$ cat src/rtl/fpu_pkg.sv
// Shared FPU opcode constants, register-file geometry and opcode decode helpers.
package fpu_pkg;

  localparam logic [5:0] OP_FADD  = 6'b110000;
  localparam logic [5:0] OP_FSUB  = 6'b110001;
  localparam logic [5:0] OP_FMUL  = 6'b110010;
  localparam logic [5:0] OP_FMULN = 6'b110011;
  localparam logic [5:0] OP_FINV  = 6'b110100;
  localparam logic [5:0] OP_FSQRT = 6'b110101;

  localparam int unsigned FPU_LATENCY = 3;
  localparam int unsigned FREG_AW     = 5;

  function automatic logic is_fpu_op(input logic [5:0] op);
    return (op >= OP_FADD) && (op <= OP_FSQRT);
  endfunction

  // finv and fsqrt are unary, so their rt field is ignored for hazards.
  function automatic logic uses_rt(input logic [5:0] op);
    return !((op == OP_FINV) || (op == OP_FSQRT));
  endfunction

endpackage

$ cat src/rtl/fpu_inflight_pipe.sv
// LATENCY-deep {valid, addr} shift register tracking FPU ops in flight; head is the
// entry writing back this cycle.
module fpu_inflight_pipe
  import fpu_pkg::*;
#(
  parameter int unsigned LATENCY = FPU_LATENCY,
  parameter int unsigned AW      = FREG_AW
) (
  input  logic          clk,
  input  logic          rst_n,
  input  logic          i_push_valid,
  input  logic [AW-1:0] i_push_addr,
  output logic          o_head_valid,
  output logic [AW-1:0] o_head_addr
);

  logic [LATENCY-1:0] r_valid;
  logic [AW-1:0]      r_addr [LATENCY];

  always_ff @(posedge clk or negedge rst_n) begin
    if (!rst_n) begin
      r_valid <= '0;
      r_addr  <= '{default: '0};
    end else begin
      r_valid[0] <= i_push_valid;
      r_addr[0]  <= i_push_addr;
      for (int k = 1; k < LATENCY; k++) begin
        r_valid[k] <= r_valid[k-1];
        r_addr[k]  <= r_addr[k-1];
      end
    end
  end

  assign o_head_valid = r_valid[LATENCY-1];
  assign o_head_addr  = r_addr[LATENCY-1];

endmodule

$ cat src/rtl/fpu_issue_scoreboard.sv
// FPU issue scoreboard: RAW/WAW stall, FP register-file write-port arbitration, load
// starvation guard. Define FPU_SCOREBOARD_STATS_EN to add stall/fire counters.
module fpu_issue_scoreboard
  import fpu_pkg::*;
#(
  parameter int unsigned LATENCY      = FPU_LATENCY,
  parameter int unsigned STARVE_LIMIT = 4
) (
  input  logic               clk,
  input  logic               rst_n,
  input  logic               i_issue_valid,
  input  logic [5:0]         i_issue_op,
  input  logic [FREG_AW-1:0] i_issue_rd,
  input  logic [FREG_AW-1:0] i_issue_rs,
  input  logic [FREG_AW-1:0] i_issue_rt,
  output logic               o_stall,
  output logic               o_fire,
  input  logic               i_ld_req,
  input  logic [FREG_AW-1:0] i_ld_addr,
  output logic               o_ld_grant,
  output logic               o_wb_enable,
  output logic [FREG_AW-1:0] o_wb_addr,
  output logic               o_wb_sel
`ifdef FPU_SCOREBOARD_STATS_EN
  ,
  output logic [31:0]        o_stat_stall_cycles,
  output logic [31:0]        o_stat_fire_count
`endif
);

  localparam logic [2:0] StarveLim = 3'(STARVE_LIMIT);

  logic [31:0]        r_pend;
  logic [31:0]        w_pend_d;
  logic [2:0]         r_starve;
  logic [2:0]         w_starve_d;
  logic               w_fpu_op;
  logic               w_hazard;
  logic               w_block_issue;
  logic               w_head_valid;
  logic [FREG_AW-1:0] w_head_addr;

  fpu_inflight_pipe #(
    .LATENCY (LATENCY),
    .AW      (FREG_AW)
  ) u_pipe (
    .clk          (clk),
    .rst_n        (rst_n),
    .i_push_valid (o_fire),
    .i_push_addr  (i_issue_rd),
    .o_head_valid (w_head_valid),
    .o_head_addr  (w_head_addr)
  );

  // Registered pend only: a write completing this cycle still blocks (no bypass).
  assign w_fpu_op      = is_fpu_op(i_issue_op);
  assign w_hazard      = r_pend[i_issue_rs] | (uses_rt(i_issue_op) & r_pend[i_issue_rt]) |
                         r_pend[i_issue_rd];
  assign w_block_issue = (r_starve >= StarveLim) & i_ld_req;
  assign o_stall       = i_issue_valid & w_fpu_op & (w_hazard | w_block_issue);
  assign o_fire        = i_issue_valid & w_fpu_op & ~o_stall;

  // A load waits behind any in-flight write to its register; FPU always owns the port.
  assign o_ld_grant = i_ld_req & ~w_head_valid & ~r_pend[i_ld_addr];

  always_comb begin
    o_wb_enable = 1'b0;
    o_wb_addr   = '0;
    o_wb_sel    = 1'b0;
    if (w_head_valid) begin
      o_wb_enable = 1'b1;
      o_wb_addr   = w_head_addr;
    end else if (o_ld_grant) begin
      o_wb_enable = 1'b1;
      o_wb_addr   = i_ld_addr;
      o_wb_sel    = 1'b1;
    end
  end

  always_comb begin
    w_pend_d = r_pend;
    if (w_head_valid) w_pend_d[w_head_addr] = 1'b0;
    if (o_fire)       w_pend_d[i_issue_rd]  = 1'b1;
  end

  always_comb begin
    w_starve_d = r_starve;
    if (!i_ld_req || o_ld_grant) begin
      w_starve_d = '0;
    end else if (r_starve != 3'd7) begin
      w_starve_d = r_starve + 3'd1;
    end
  end

  always_ff @(posedge clk or negedge rst_n) begin
    if (!rst_n) begin
      r_pend   <= '0;
      r_starve <= '0;
    end else begin
      r_pend   <= w_pend_d;
      r_starve <= w_starve_d;
    end
  end

`ifdef FPU_SCOREBOARD_STATS_EN
  logic [31:0] r_stat_stall;
  logic [31:0] r_stat_fire;

  always_ff @(posedge clk or negedge rst_n) begin
    if (!rst_n) begin
      r_stat_stall <= '0;
      r_stat_fire  <= '0;
    end else begin
      if (o_stall) r_stat_stall <= r_stat_stall + 32'd1;
      if (o_fire)  r_stat_fire  <= r_stat_fire + 32'd1;
    end
  end

  assign o_stat_stall_cycles = r_stat_stall;
  assign o_stat_fire_count   = r_stat_fire;
`endif

endmodule
$ cat config.mk
export PLATFORM = asap7
export DESIGN_NAME = fpu_issue_scoreboard
export DESIGN_NICKNAME = d
export VERILOG_FILES = /design/src/rtl/fpu_pkg.sv /design/src/rtl/fpu_inflight_pipe.sv /design/src/rtl/fpu_issue_scoreboard.sv
export SDC_FILE = /design/constraint.sdc
export NUM_CORES = 1
export LEC_CHECK = 0
export BUFFER_PORTS_ARGS = -buffer_cell BUFx4_ASAP7_75t_R
export CORE_MARGIN = 1
export CORE_UTILIZATION = 40
export CORNER = BC
export DETAILED_ROUTE_END_ITERATION = 8
export HOLD_SLACK_MARGIN = 5.0
export REMOVE_ABC_BUFFERS = 1
export SYNTH_ARGS = -nofsm -noshare
export SYNTH_HDL_FRONTEND = slang
export SYNTH_SLANG_ARGS = --single-unit
$ cat constraint.sdc
# times in ps, capacitances in fF
create_clock -name clk -period 410 [get_ports clk]
set_clock_uncertainty 15 [all_clocks]
set_input_delay 61.5 -clock clk [delete_from_list [all_inputs] [get_ports clk]]
set_output_delay 61.5 -clock clk [all_outputs]
set_load 0.5 [all_outputs]
==> After elaboration in Yosys (flattened, before gate mapping) <==
Index checks and enable logic that the tools add are counted.
{ "word_totals": {"reg_bits": 53, "inputBits": 30, "out_inout_bits": 10, "wordCells": 65} }
{ "classes": {"add_sub_neg": 1, "magnitude_cmp": 10, "eq_ne": 3, "n_mux": 21, "bitwise_logic": 16, "n_reduce_logical": 8} }
{ "ops": {"columns": ["op", "count"], "rows": [
  ["32-bit 2-to-1 mux", 2],
  ["32-bit AND", 1],
  ["32-bit NOT", 1],
  ["32-bit OR", 1],
  ["5-bit by 6-bit less-than comparator with 1-bit output, second input constant", 5],
  ["1-bit binary-select mux with 5-bit select", 4],
  ["6-bit equality test, second input constant", 2],
  ["1-bit demux with 5-bit select", 2],
  ["5-bit by 1-bit >= comparator with 1-bit output, second input constant", 2],
  ["5-bit 2-to-1 mux", 2],
  ["1-bit 2-to-1 mux", 9],
  ["1-bit AND", 7],
  ["6-bit >= comparator, second input constant", 1],
  ["6-bit <= comparator, second input constant", 1],
  ["3-bit 2-to-1 mux", 2],
  ["3-bit by 1-bit adder with 3-bit output, second input constant", 1],
  ["3-bit >= comparator, second input constant", 1],
  ["1-bit logical AND", 3],
  ["3-bit inequality test, second input constant", 1],
  ["1-bit NOT", 3],
  ["1-bit OR", 3],
  ["1-bit logical NOT", 2],
  ["1-bit logical OR", 2],
  ["2-bit nonzero test", 1]
]} }

==> Depth between registers and ports, before layout <==
Gate-level depths: netlist of run 1.
{ "logic_depth": {"depth_word": 11, "ltp_mapped": 10, "depth_no_buf": 7} }

==> By module <==
From an unflattened synthesis of run 1, not the netlist that was laid out.
{ "unflattened": {"cells_unflattened": 497, "area_unflattened_um2": 60.799} }
{ "modules_own_cells": {"columns": ["mod", "n_inst", "cells_each", "area_each_um2", "seq_area_each_um2"], "rows": [
  ["fpu_issue_scoreboard", 1, 455, 52.255, 13.268],
  ["fpu_inflight_pipe", 1, 42, 8.544, 6.823]
]} }

==> Worst setup path after synthesis of run 1 <==
OpenSTA, ideal clock, no wires.
{ "synth_timing": {"kind": "in2out", "start": "in i_issue_rd[0]", "end": "out o_fire", "arrival_time_ps": 231.8, "t_required_ps": 333.5, "setup_slack_ps": 101.7, "cell_stages": 9, "n_path_buf": 3, "path_cell_list": "BUFx6f -> BUFx12f -> NAND2x1 -> OA211x2 -> OA21x2 -> OR4x1 -> OR4x1 -> NOR3x2 -> BUFx6f"} }
{ "synth_via": {"elab_chain_len": 7} }
{ "synth_rtl": {"columns": ["item", "line", "text"], "rows": [
  ["start, declared", "fpu_issue_scoreboard.sv:13", "input logic [FREG_AW-1:0] i_issue_rd,"],
  ["1-bit binary-select mux with 5-bit select", "fpu_issue_scoreboard.sv:58", "r_pend[i_issue_rd];"],
  ["1-bit 2-to-1 mux (not written as such)", "fpu_issue_scoreboard.sv:58", null],
  ["1-bit OR", "fpu_issue_scoreboard.sv:57", "assign w_hazard = r_pend[i_issue_rs] | (uses_rt(i_issue_op) & r_pend[i_issue_rt]) |"],
  ["1-bit OR", "fpu_issue_scoreboard.sv:60", "assign o_stall = i_issue_valid & w_fpu_op & (w_hazard | w_block_issue);"],
  ["1-bit AND", "fpu_issue_scoreboard.sv:60", null],
  ["1-bit NOT", "fpu_issue_scoreboard.sv:61", "assign o_fire = i_issue_valid & w_fpu_op & ~o_stall;"],
  ["1-bit AND", "fpu_issue_scoreboard.sv:61", null],
  ["end, declared", "fpu_issue_scoreboard.sv:17", "output logic o_fire,"]
]} }
No other way between the ends. The select of a mux whose other input is x is not followed.

==> Worst setup path after layout of run 1 <==
{ "layout_timing": {"start": "in i_issue_rd[1]", "end": "out o_stall"} }
{ "layout_via": {"elab_chain_len": 5} }
{ "layout_rtl": {"columns": ["item", "line", "text"], "rows": [
  ["1-bit binary-select mux with 5-bit select", "fpu_issue_scoreboard.sv:58", null],
  ["1-bit 2-to-1 mux (not written as such)", "fpu_issue_scoreboard.sv:58", null],
  ["1-bit OR", "fpu_issue_scoreboard.sv:57", null],
  ["1-bit OR", "fpu_issue_scoreboard.sv:60", null],
  ["1-bit AND", "fpu_issue_scoreboard.sv:60", null],
  ["end, declared", "fpu_issue_scoreboard.sv:16", "output logic o_stall,"]
]} }
No other way between the ends. The select of a mux whose other input is x is not followed.

==> results.yml, run 1 <==
worst_setup_path:
  slowest_delay_ps: 41
  cp-start-kind: "primary input"
  crit_path_top_delay_cell: "OA211x2"
  critPathMaxFanout: 19
  cp.required_ps: 334
  critical_path_arrival_ps: 289
  critPathKind: "in2out"
  end_kind: "output pin"
  crit_chain: "BUFx4 > INVx1 > OA211x2 > OA21x2 > OR4x1 > OR4x1 > NOR3x1 > NOR3x1 > BUFx4"
  cp_num_buf_inv: 3
  cpLargestDelayFamily: "simple AND/OR/NAND/NOR gates"
clocking:
  cts_max_level: 2
  cts_made_buffers: 5
  clk_latency_ps: 47
  clk_path_buf_depth: 2
  cts.clk_slew.worst_paths_ps: 23
  cts_tree: "done"
  clock-root-buffer: "BUFx4"
  cts_resized: 0
  clkSinkCount: 53
  holdBufCountCts: 0
  postCtsSetupRepairBufs: 0
global_routing:
  grt.total_usage_pct: 8.728
  grt_pass1_wl_um: 2158
  grt_pass1_vias: 3963
  grt_max_degree: 54
  grt-ovfl-total: 0
routing:
  m3_length_um: 689
  ant_nets: 0
  drt_first_pass_iters: 4
  via_count: 4673
  via_per_inst: 7.371
  wl_m2_um: 586
  wl_um: 1421
  wl_per_cell_um: 2.241
  wl_m4_um: 120
  first_iter_violations: 157
  route.detailed.drc: 0
die:
  initial_utilization_pct: 41.10
  num_rows: 44
  die_w_um: 14.18
  die_y_um: 14.18
  dieArea_um2: 201.0
  core_region_area_um2: 144.3
  io-pin-count: 40
logic_synthesis:
  synth_compound_area_share_pct: 30.55
  synth_area_leaders: "DFFASRHQNx1 (34%), OA211x2 (10%), NAND2x1 (9.7%)"
  yosys.area_share.simple_pct: 25.83
  synthAdderAreaFrac_pct: 0
  syn_inst: 480
  seq_area_frac_synth_pct: 33.87
  yosysWarnings: 1
  synthXorXnorAreaFrac_pct: 0
  synth_seq_cells: 53
  synth_cell_types: 30
  netlist_area_um2: 59.33
  synth_top_area_share_pct: 33.87
  synth_comb_area_leader: "compound AO/OA/AOI/OAI gates"
  synth_top_area_cell: "DFFASRHQNx1"
  syn_area_per_cell_um2: 0.1236
timing:
  relSlewSlack_pct: 67.74
  hold_viol_final: 0
  period_share_pct: 89.12
  fin_ws_ps: 44.61
  worst_pin_slew_ps: 103.2
  setup_tns_ps: 0
  min_period_ps: 365.4
  maxSlewViolCount: 0
  finalSetupViolations: 0
  rsz0062_at_grt: "false"
  fmax_mhz: 2737
placement:
  post_dp_cell_area_um2: 65.10
  placed_cells: 625
  hpwlAfterDp_um: 1059
  dp_slack_ps: 49.42
  gp_congestion: 0.5635
  port_buffers: 38
status:
  status: "complete, no violations"
cells_and_area:
  diodes: 0
  fin_area_um2: 66.18
  nets: 575
  n_fill_cell: 775
  fin_cells: 634
  area_growth_pct: 11.55
  drive_gt1_share_pct: 35.35
power_and_ir_drop:
  power_density_mw_per_mm2: 5454
  vdd.ir_drop.worst_uv: 2179
  leakage_nw: 35.29
hold_path:
  min_path_type: "in2reg"
run:
  maxCapViolations: 0
where the power goes:
group / switching (W) / total, W / internal, W
clock: 0.0000719 / 0.000107 / 0.0000355
sequential: 0.0000101 / 0.000142 / 0.000131
combinational: 0.0000589 / 0.000112 / 0.0000530
logic make-up after synthesis:
group           after synthesis
compound gates              161
buf+inv                      96
flops                        53
other cells                   1
simple gates                169
cells in the mapped netlist:
cell	instances
AO22x1	5
BUFx12f	1
NAND2x1	66
TIEHIx1	1
OA222x2	4
NOR3x2	1
AND2x2	27
AO21x2	29
AND3x1	30
AOI21x1	32
OR2x2	6
BUFx4f	1
OA211x2	52
DFFASRHQNx1	53
BUFx3	2
AND5x1	1
OA21x2	25
AO21x1	8
OR5x1	1
OAI21x1	3
OR3x1	17
AO222x2	1
AND4x1	4
AO32x1	2
NOR3x1	2
BUFx2	26
INVx1	62
NOR2x1	9
OR4x1	5
BUFx6f	4
area by class of cell:
cell class              count  area, um2  area share (%)
repair buffers             40      4.039           6.103
flip-flops and latches     53      20.09           30.36
clock inverters             3     0.4957          0.7491
inverters                  62      2.712           4.098
well taps                  88      2.566           3.878
tie cells                  53      2.318           3.503
multi-input cells         330      33.45           50.54
clock buffers               5     0.5103          0.7711
per-stage QoR:
stage / hold slack [ps] / utilization, % / power, W
5_1_grt: 5.564 / 45.85 / 0.0003739
4_1_cts: 6.432 / 45.80 / 0.0003610
3_3_place_gp: 15.88 / 45.10 / 0.0002554
2_1_floorplan: 15.83 / - / 0.0002151
3_5_place_dp: 16.09 / 45.10 / 0.0002564
6_report: 7.912 / 45.85 / 0.0003609
flip-flops by register name, indices dropped and copies added, names as in the netlist:
signal and cells:
r_starve 3, r_pend 32, u_pipe.o_head_addr 5, u_pipe.r_valid 3, u_pipe.r_addr 10
layer usage:
layer | up-vias | share of wire, % | GRT usage (%)
M1 | 1729 | - | -
M2 | 2654 | 41 | 22.08
M6 | 0 | 0 | 0
M3 | 266 | 48 | 16.89
M5 | 0 | 1.8 | 1.618
M7 | - | 0 | 0
M4 | 24 | 8.4 | 1.873
path summary, 6_finish.rpt:
path	startpoint	to	slack [ps]	cells past startpoint
worst max-delay path	i_issue_rd[1]	o_stall	45	9
worst min register to register	u_pipe.r_valid[1]	u_pipe.r_valid[2]	16	1
worst max register to register	r_pend[11]	r_pend[18]	113	8
max in group asynchronous	rst_n	r_pend[17]	340	1
min in group asynchronous	rst_n	u_pipe.r_addr[6]	10	1
worst min-delay path	i_issue_rd[2]	u_pipe.r_addr[12]	8	1
cell usage in the layout, fill, tap and decap left out:
| master | n |
|---|---|
| OR2x2 | 6 |
| OR5x1 | 1 |
| BUFx3 | 1 |
| AND4x1 | 4 |
| BUFx4 | 43 |
| NOR3x1 | 2 |
| CKINVDCx5p33 | 1 |
| OAI21x1 | 3 |
| INVx5 | 1 |
| INVx1 | 62 |
| AO222x2 | 1 |
| AO21x1 | 8 |
| TIEHIx1 | 53 |
| OR3x1 | 17 |
| AND2x2 | 27 |
| AO32x1 | 2 |
| AND5x1 | 1 |
| INVx3 | 1 |
| OR4x1 | 5 |
| OA21x2 | 25 |
| OA222x2 | 4 |
| DFFASRHQNx1 | 53 |
| BUFx2 | 1 |
| NAND2x1 | 66 |
| AO21x2 | 29 |
| AND3x1 | 30 |
| AOI21x1 | 32 |
| NOR2x1 | 9 |
| OA211x2 | 52 |
| NOR3x2 | 1 |
| AO22x1 | 5 |
(Power assumes the default switching activity.)
==> run 2: changes to the inputs <==
SYNTH_HIERARCHICAL = 1   (was default)
SYNTH_MINIMUM_KEEP_SIZE = 0   (was default)
==> results.yml, run 2 <==
power_and_ir_drop:
  vdd.ir_drop.worst_uv: 2079
  leakage_nw: 39.85
  total_power_w: 0.0003705
  power_density_mw_per_mm2: 5494
clocking:
  cts_tree: "done"
  clk_path_buf_depth: 2
  postCtsSetupRepairBufs: 0
  cts_made_buffers: 5
  cts_max_level: 2
  clkSinkCount: 53
  clk_latency_ps: 46
  clock-root-buffer: "BUFx4"
  cts.clk_slew.worst_paths_ps: 24
hold_path:
  min_path_type: "in2reg"
  hold_start: "i_issue_rd[1]"
timing:
  setup_tns_ps: 0
  hold_viol_final: 0
  rsz0062_at_grt: "false"
  finalSetupViolations: 0
  relSlewSlack_pct: 64.49
  period_share_pct: 90.24
  maxSlewViolCount: 0
  worst_pin_slew_ps: 113.6
  fmax_mhz: 2703
  min_period_ps: 370.0
die:
  die_y_um: 14.33
  die_w_um: 14.33
  num_rows: 45
  io-pin-count: 40
  initial_utilization_pct: 40.82
  core_region_area_um2: 148.9
  dieArea_um2: 205.3
global_routing:
  grt-ovfl-total: 0
  grt_max_degree: 54
  grt_pass1_wl_um: 2277
  grt.total_usage_pct: 8.691
  grt_pass1_vias: 4249
logic_synthesis:
  synth_common_cells: "NAND2x1 (77), DFFASRHQNx1 (53), INVx1 (53)"
  seq_area_frac_synth_pct: 33.05
  yosys_most_used_dff: "DFFASRHQNx1"
  synth_seq_cells: 53
  synth_top_area_share_pct: 33.05
  syn_area_per_cell_um2: 0.1223
  netlist_area_um2: 60.80
  synthArstFlopShare_pct: 100.0
  synth_most_common_cell: "NAND2x1"
  synth_area_leaders: "DFFASRHQNx1 (33%), NAND2x1 (11%), OA211x2 (7.5%)"
  synth_top_area_cell: "DFFASRHQNx1"
  synth_cell_types: 32
  yosysWarnings: 33
  syn_inst: 497
worst_setup_path:
  critical_path_arrival_ps: 293
  cp.required_ps: 334
  end_kind: "output pin"
  cp-startpoint: "r_pend[9]"
  critPathKind: "reg2out"
  cp-start-kind: "flip-flop"
  reg2reg_from: "r_pend[9]"
  critPathMaxFanout: 5
cells_and_area:
  final_cell_mix: "NAND2x1 (77), INVx1 (53), DFFASRHQNx1 (53), TIEHIx1 (53), AO21x1 (51)"
  final_common_cell: "NAND2x1"
  final_util_pct: 45.29
  fin_area_um2: 67.45
  drive_gt1_share_pct: 26.87
  largest_reg_flops: 32
  area_growth_pct: 10.93
  nets: 591
  n_fill_cell: 837
  diodes: 0
  largest-register: "r_pend"
  fin_cells: 652
routing:
  route.detailed.drc: 0
  via_count: 4783
  drt_first_pass_iters: 4
  first_iter_violations: 133
  ant_nets: 0
  via_per_inst: 7.336
  wl_per_cell_um: 2.278
  wl_um: 1485
placement:
  hpwlAfterDp_um: 1104
  gp_congestion: 0.5649
  placed_cells: 643
  port_buffers: 38
  post_dp_cell_area_um2: 66.31
status:
  status: "complete, no violations"
run:
  maxCapViolations: 0
[run 2: cell count changes after synthesis, sizes merged, moves of 11 or more]
cell   change
AND2      -13
AO21      +14
AOI21     -32
NAND2     +11
OA211     -13
OAI21     +31
OR5       +13
[run 2: through the flow]
stage,hold slack [ps],worst slack [ps]
2_1_floorplan,19.25,25.41
3_3_place_gp,19.32,46.67
3_5_place_dp,19.64,44.64
4_1_cts,6.918,42.22
5_1_grt,7.065,35.22
6_report,10.99,40.02
[run 2: per-layer routing]
metal	track usage (%)	wire length, um
M2	21.19	605
M3	17.40	738
M4	1.827	110
M5	1.785	31
M6	0	0
M7	0	0
[run 2: what timing repair did]
item / in CTS / in global routing
hold buffers: 0 / 1
resized for setup: 0 / 0
endpoints found under the hold margin: 0 / 1
[run 2: layout make-up]
| class | count | area [um2] | share of cell area [%] |
|---|---|---|---|
| Clock inverter | 3 | 0.5540 | 0.8214 |
| Tie cell | 53 | 2.318 | 3.437 |
| Multi-Input combinational cell | 335 | 33.48 | 49.63 |
| Inverter | 72 | 3.689 | 5.469 |
| Sequential cell | 53 | 20.09 | 29.79 |
| Clock buffer | 5 | 0.5103 | 0.7566 |
| Timing Repair Buffer | 41 | 4.184 | 6.204 |
| Tap cell | 90 | 2.624 | 3.891 |
[run 2: path summary, 6_finish.rpt]
check / cells past startpoint / end / slack (ps)
max in group asynchronous: 1 / r_pend[23] / 336
min in group asynchronous: 1 / r_pend[25] / 11
min: 1 / u_pipe/r_addr[11] / 11
min reg2reg: 1 / u_pipe/o_head_addr[2] / 20
max: 8 / o_fire / 40
max reg2reg: 8 / r_pend[29] / 90
[run 2: worst max-delay path: stages, from the launching register on]
cell         delay (ps)
DFFASRHQNx1          63
NOR2x1               12
AO21x1               18
AO222x2              30
OR4x1                26
OA211x2              29
OR4x1                38
INVx2                10
BUFx4                18
[run 2: report_power, final]
group | switching, W | internal (W) | leakage [nW]
combinational | 0.0000545 | 0.0000389 | 32.6
clock | 0.0000735 | 0.0000370 | 0.659
sequential | 0.00000493 | 0.000162 | 6.58
total | 0.000133 | 0.000238 | 39.8
[run 2: kinds of logic (layout without fill, tap and decap cells)]
group                  count (synthesis)  count (layout)  share of synthesized area, %
AOI/OAI and AO/OA                    158             158                         28.51
and+or+nand+nor                      177             177                         26.55
DFF                                   53              53                         33.05
other                                  2              53                        0.1439
buffers and inverters                107             121                         11.75
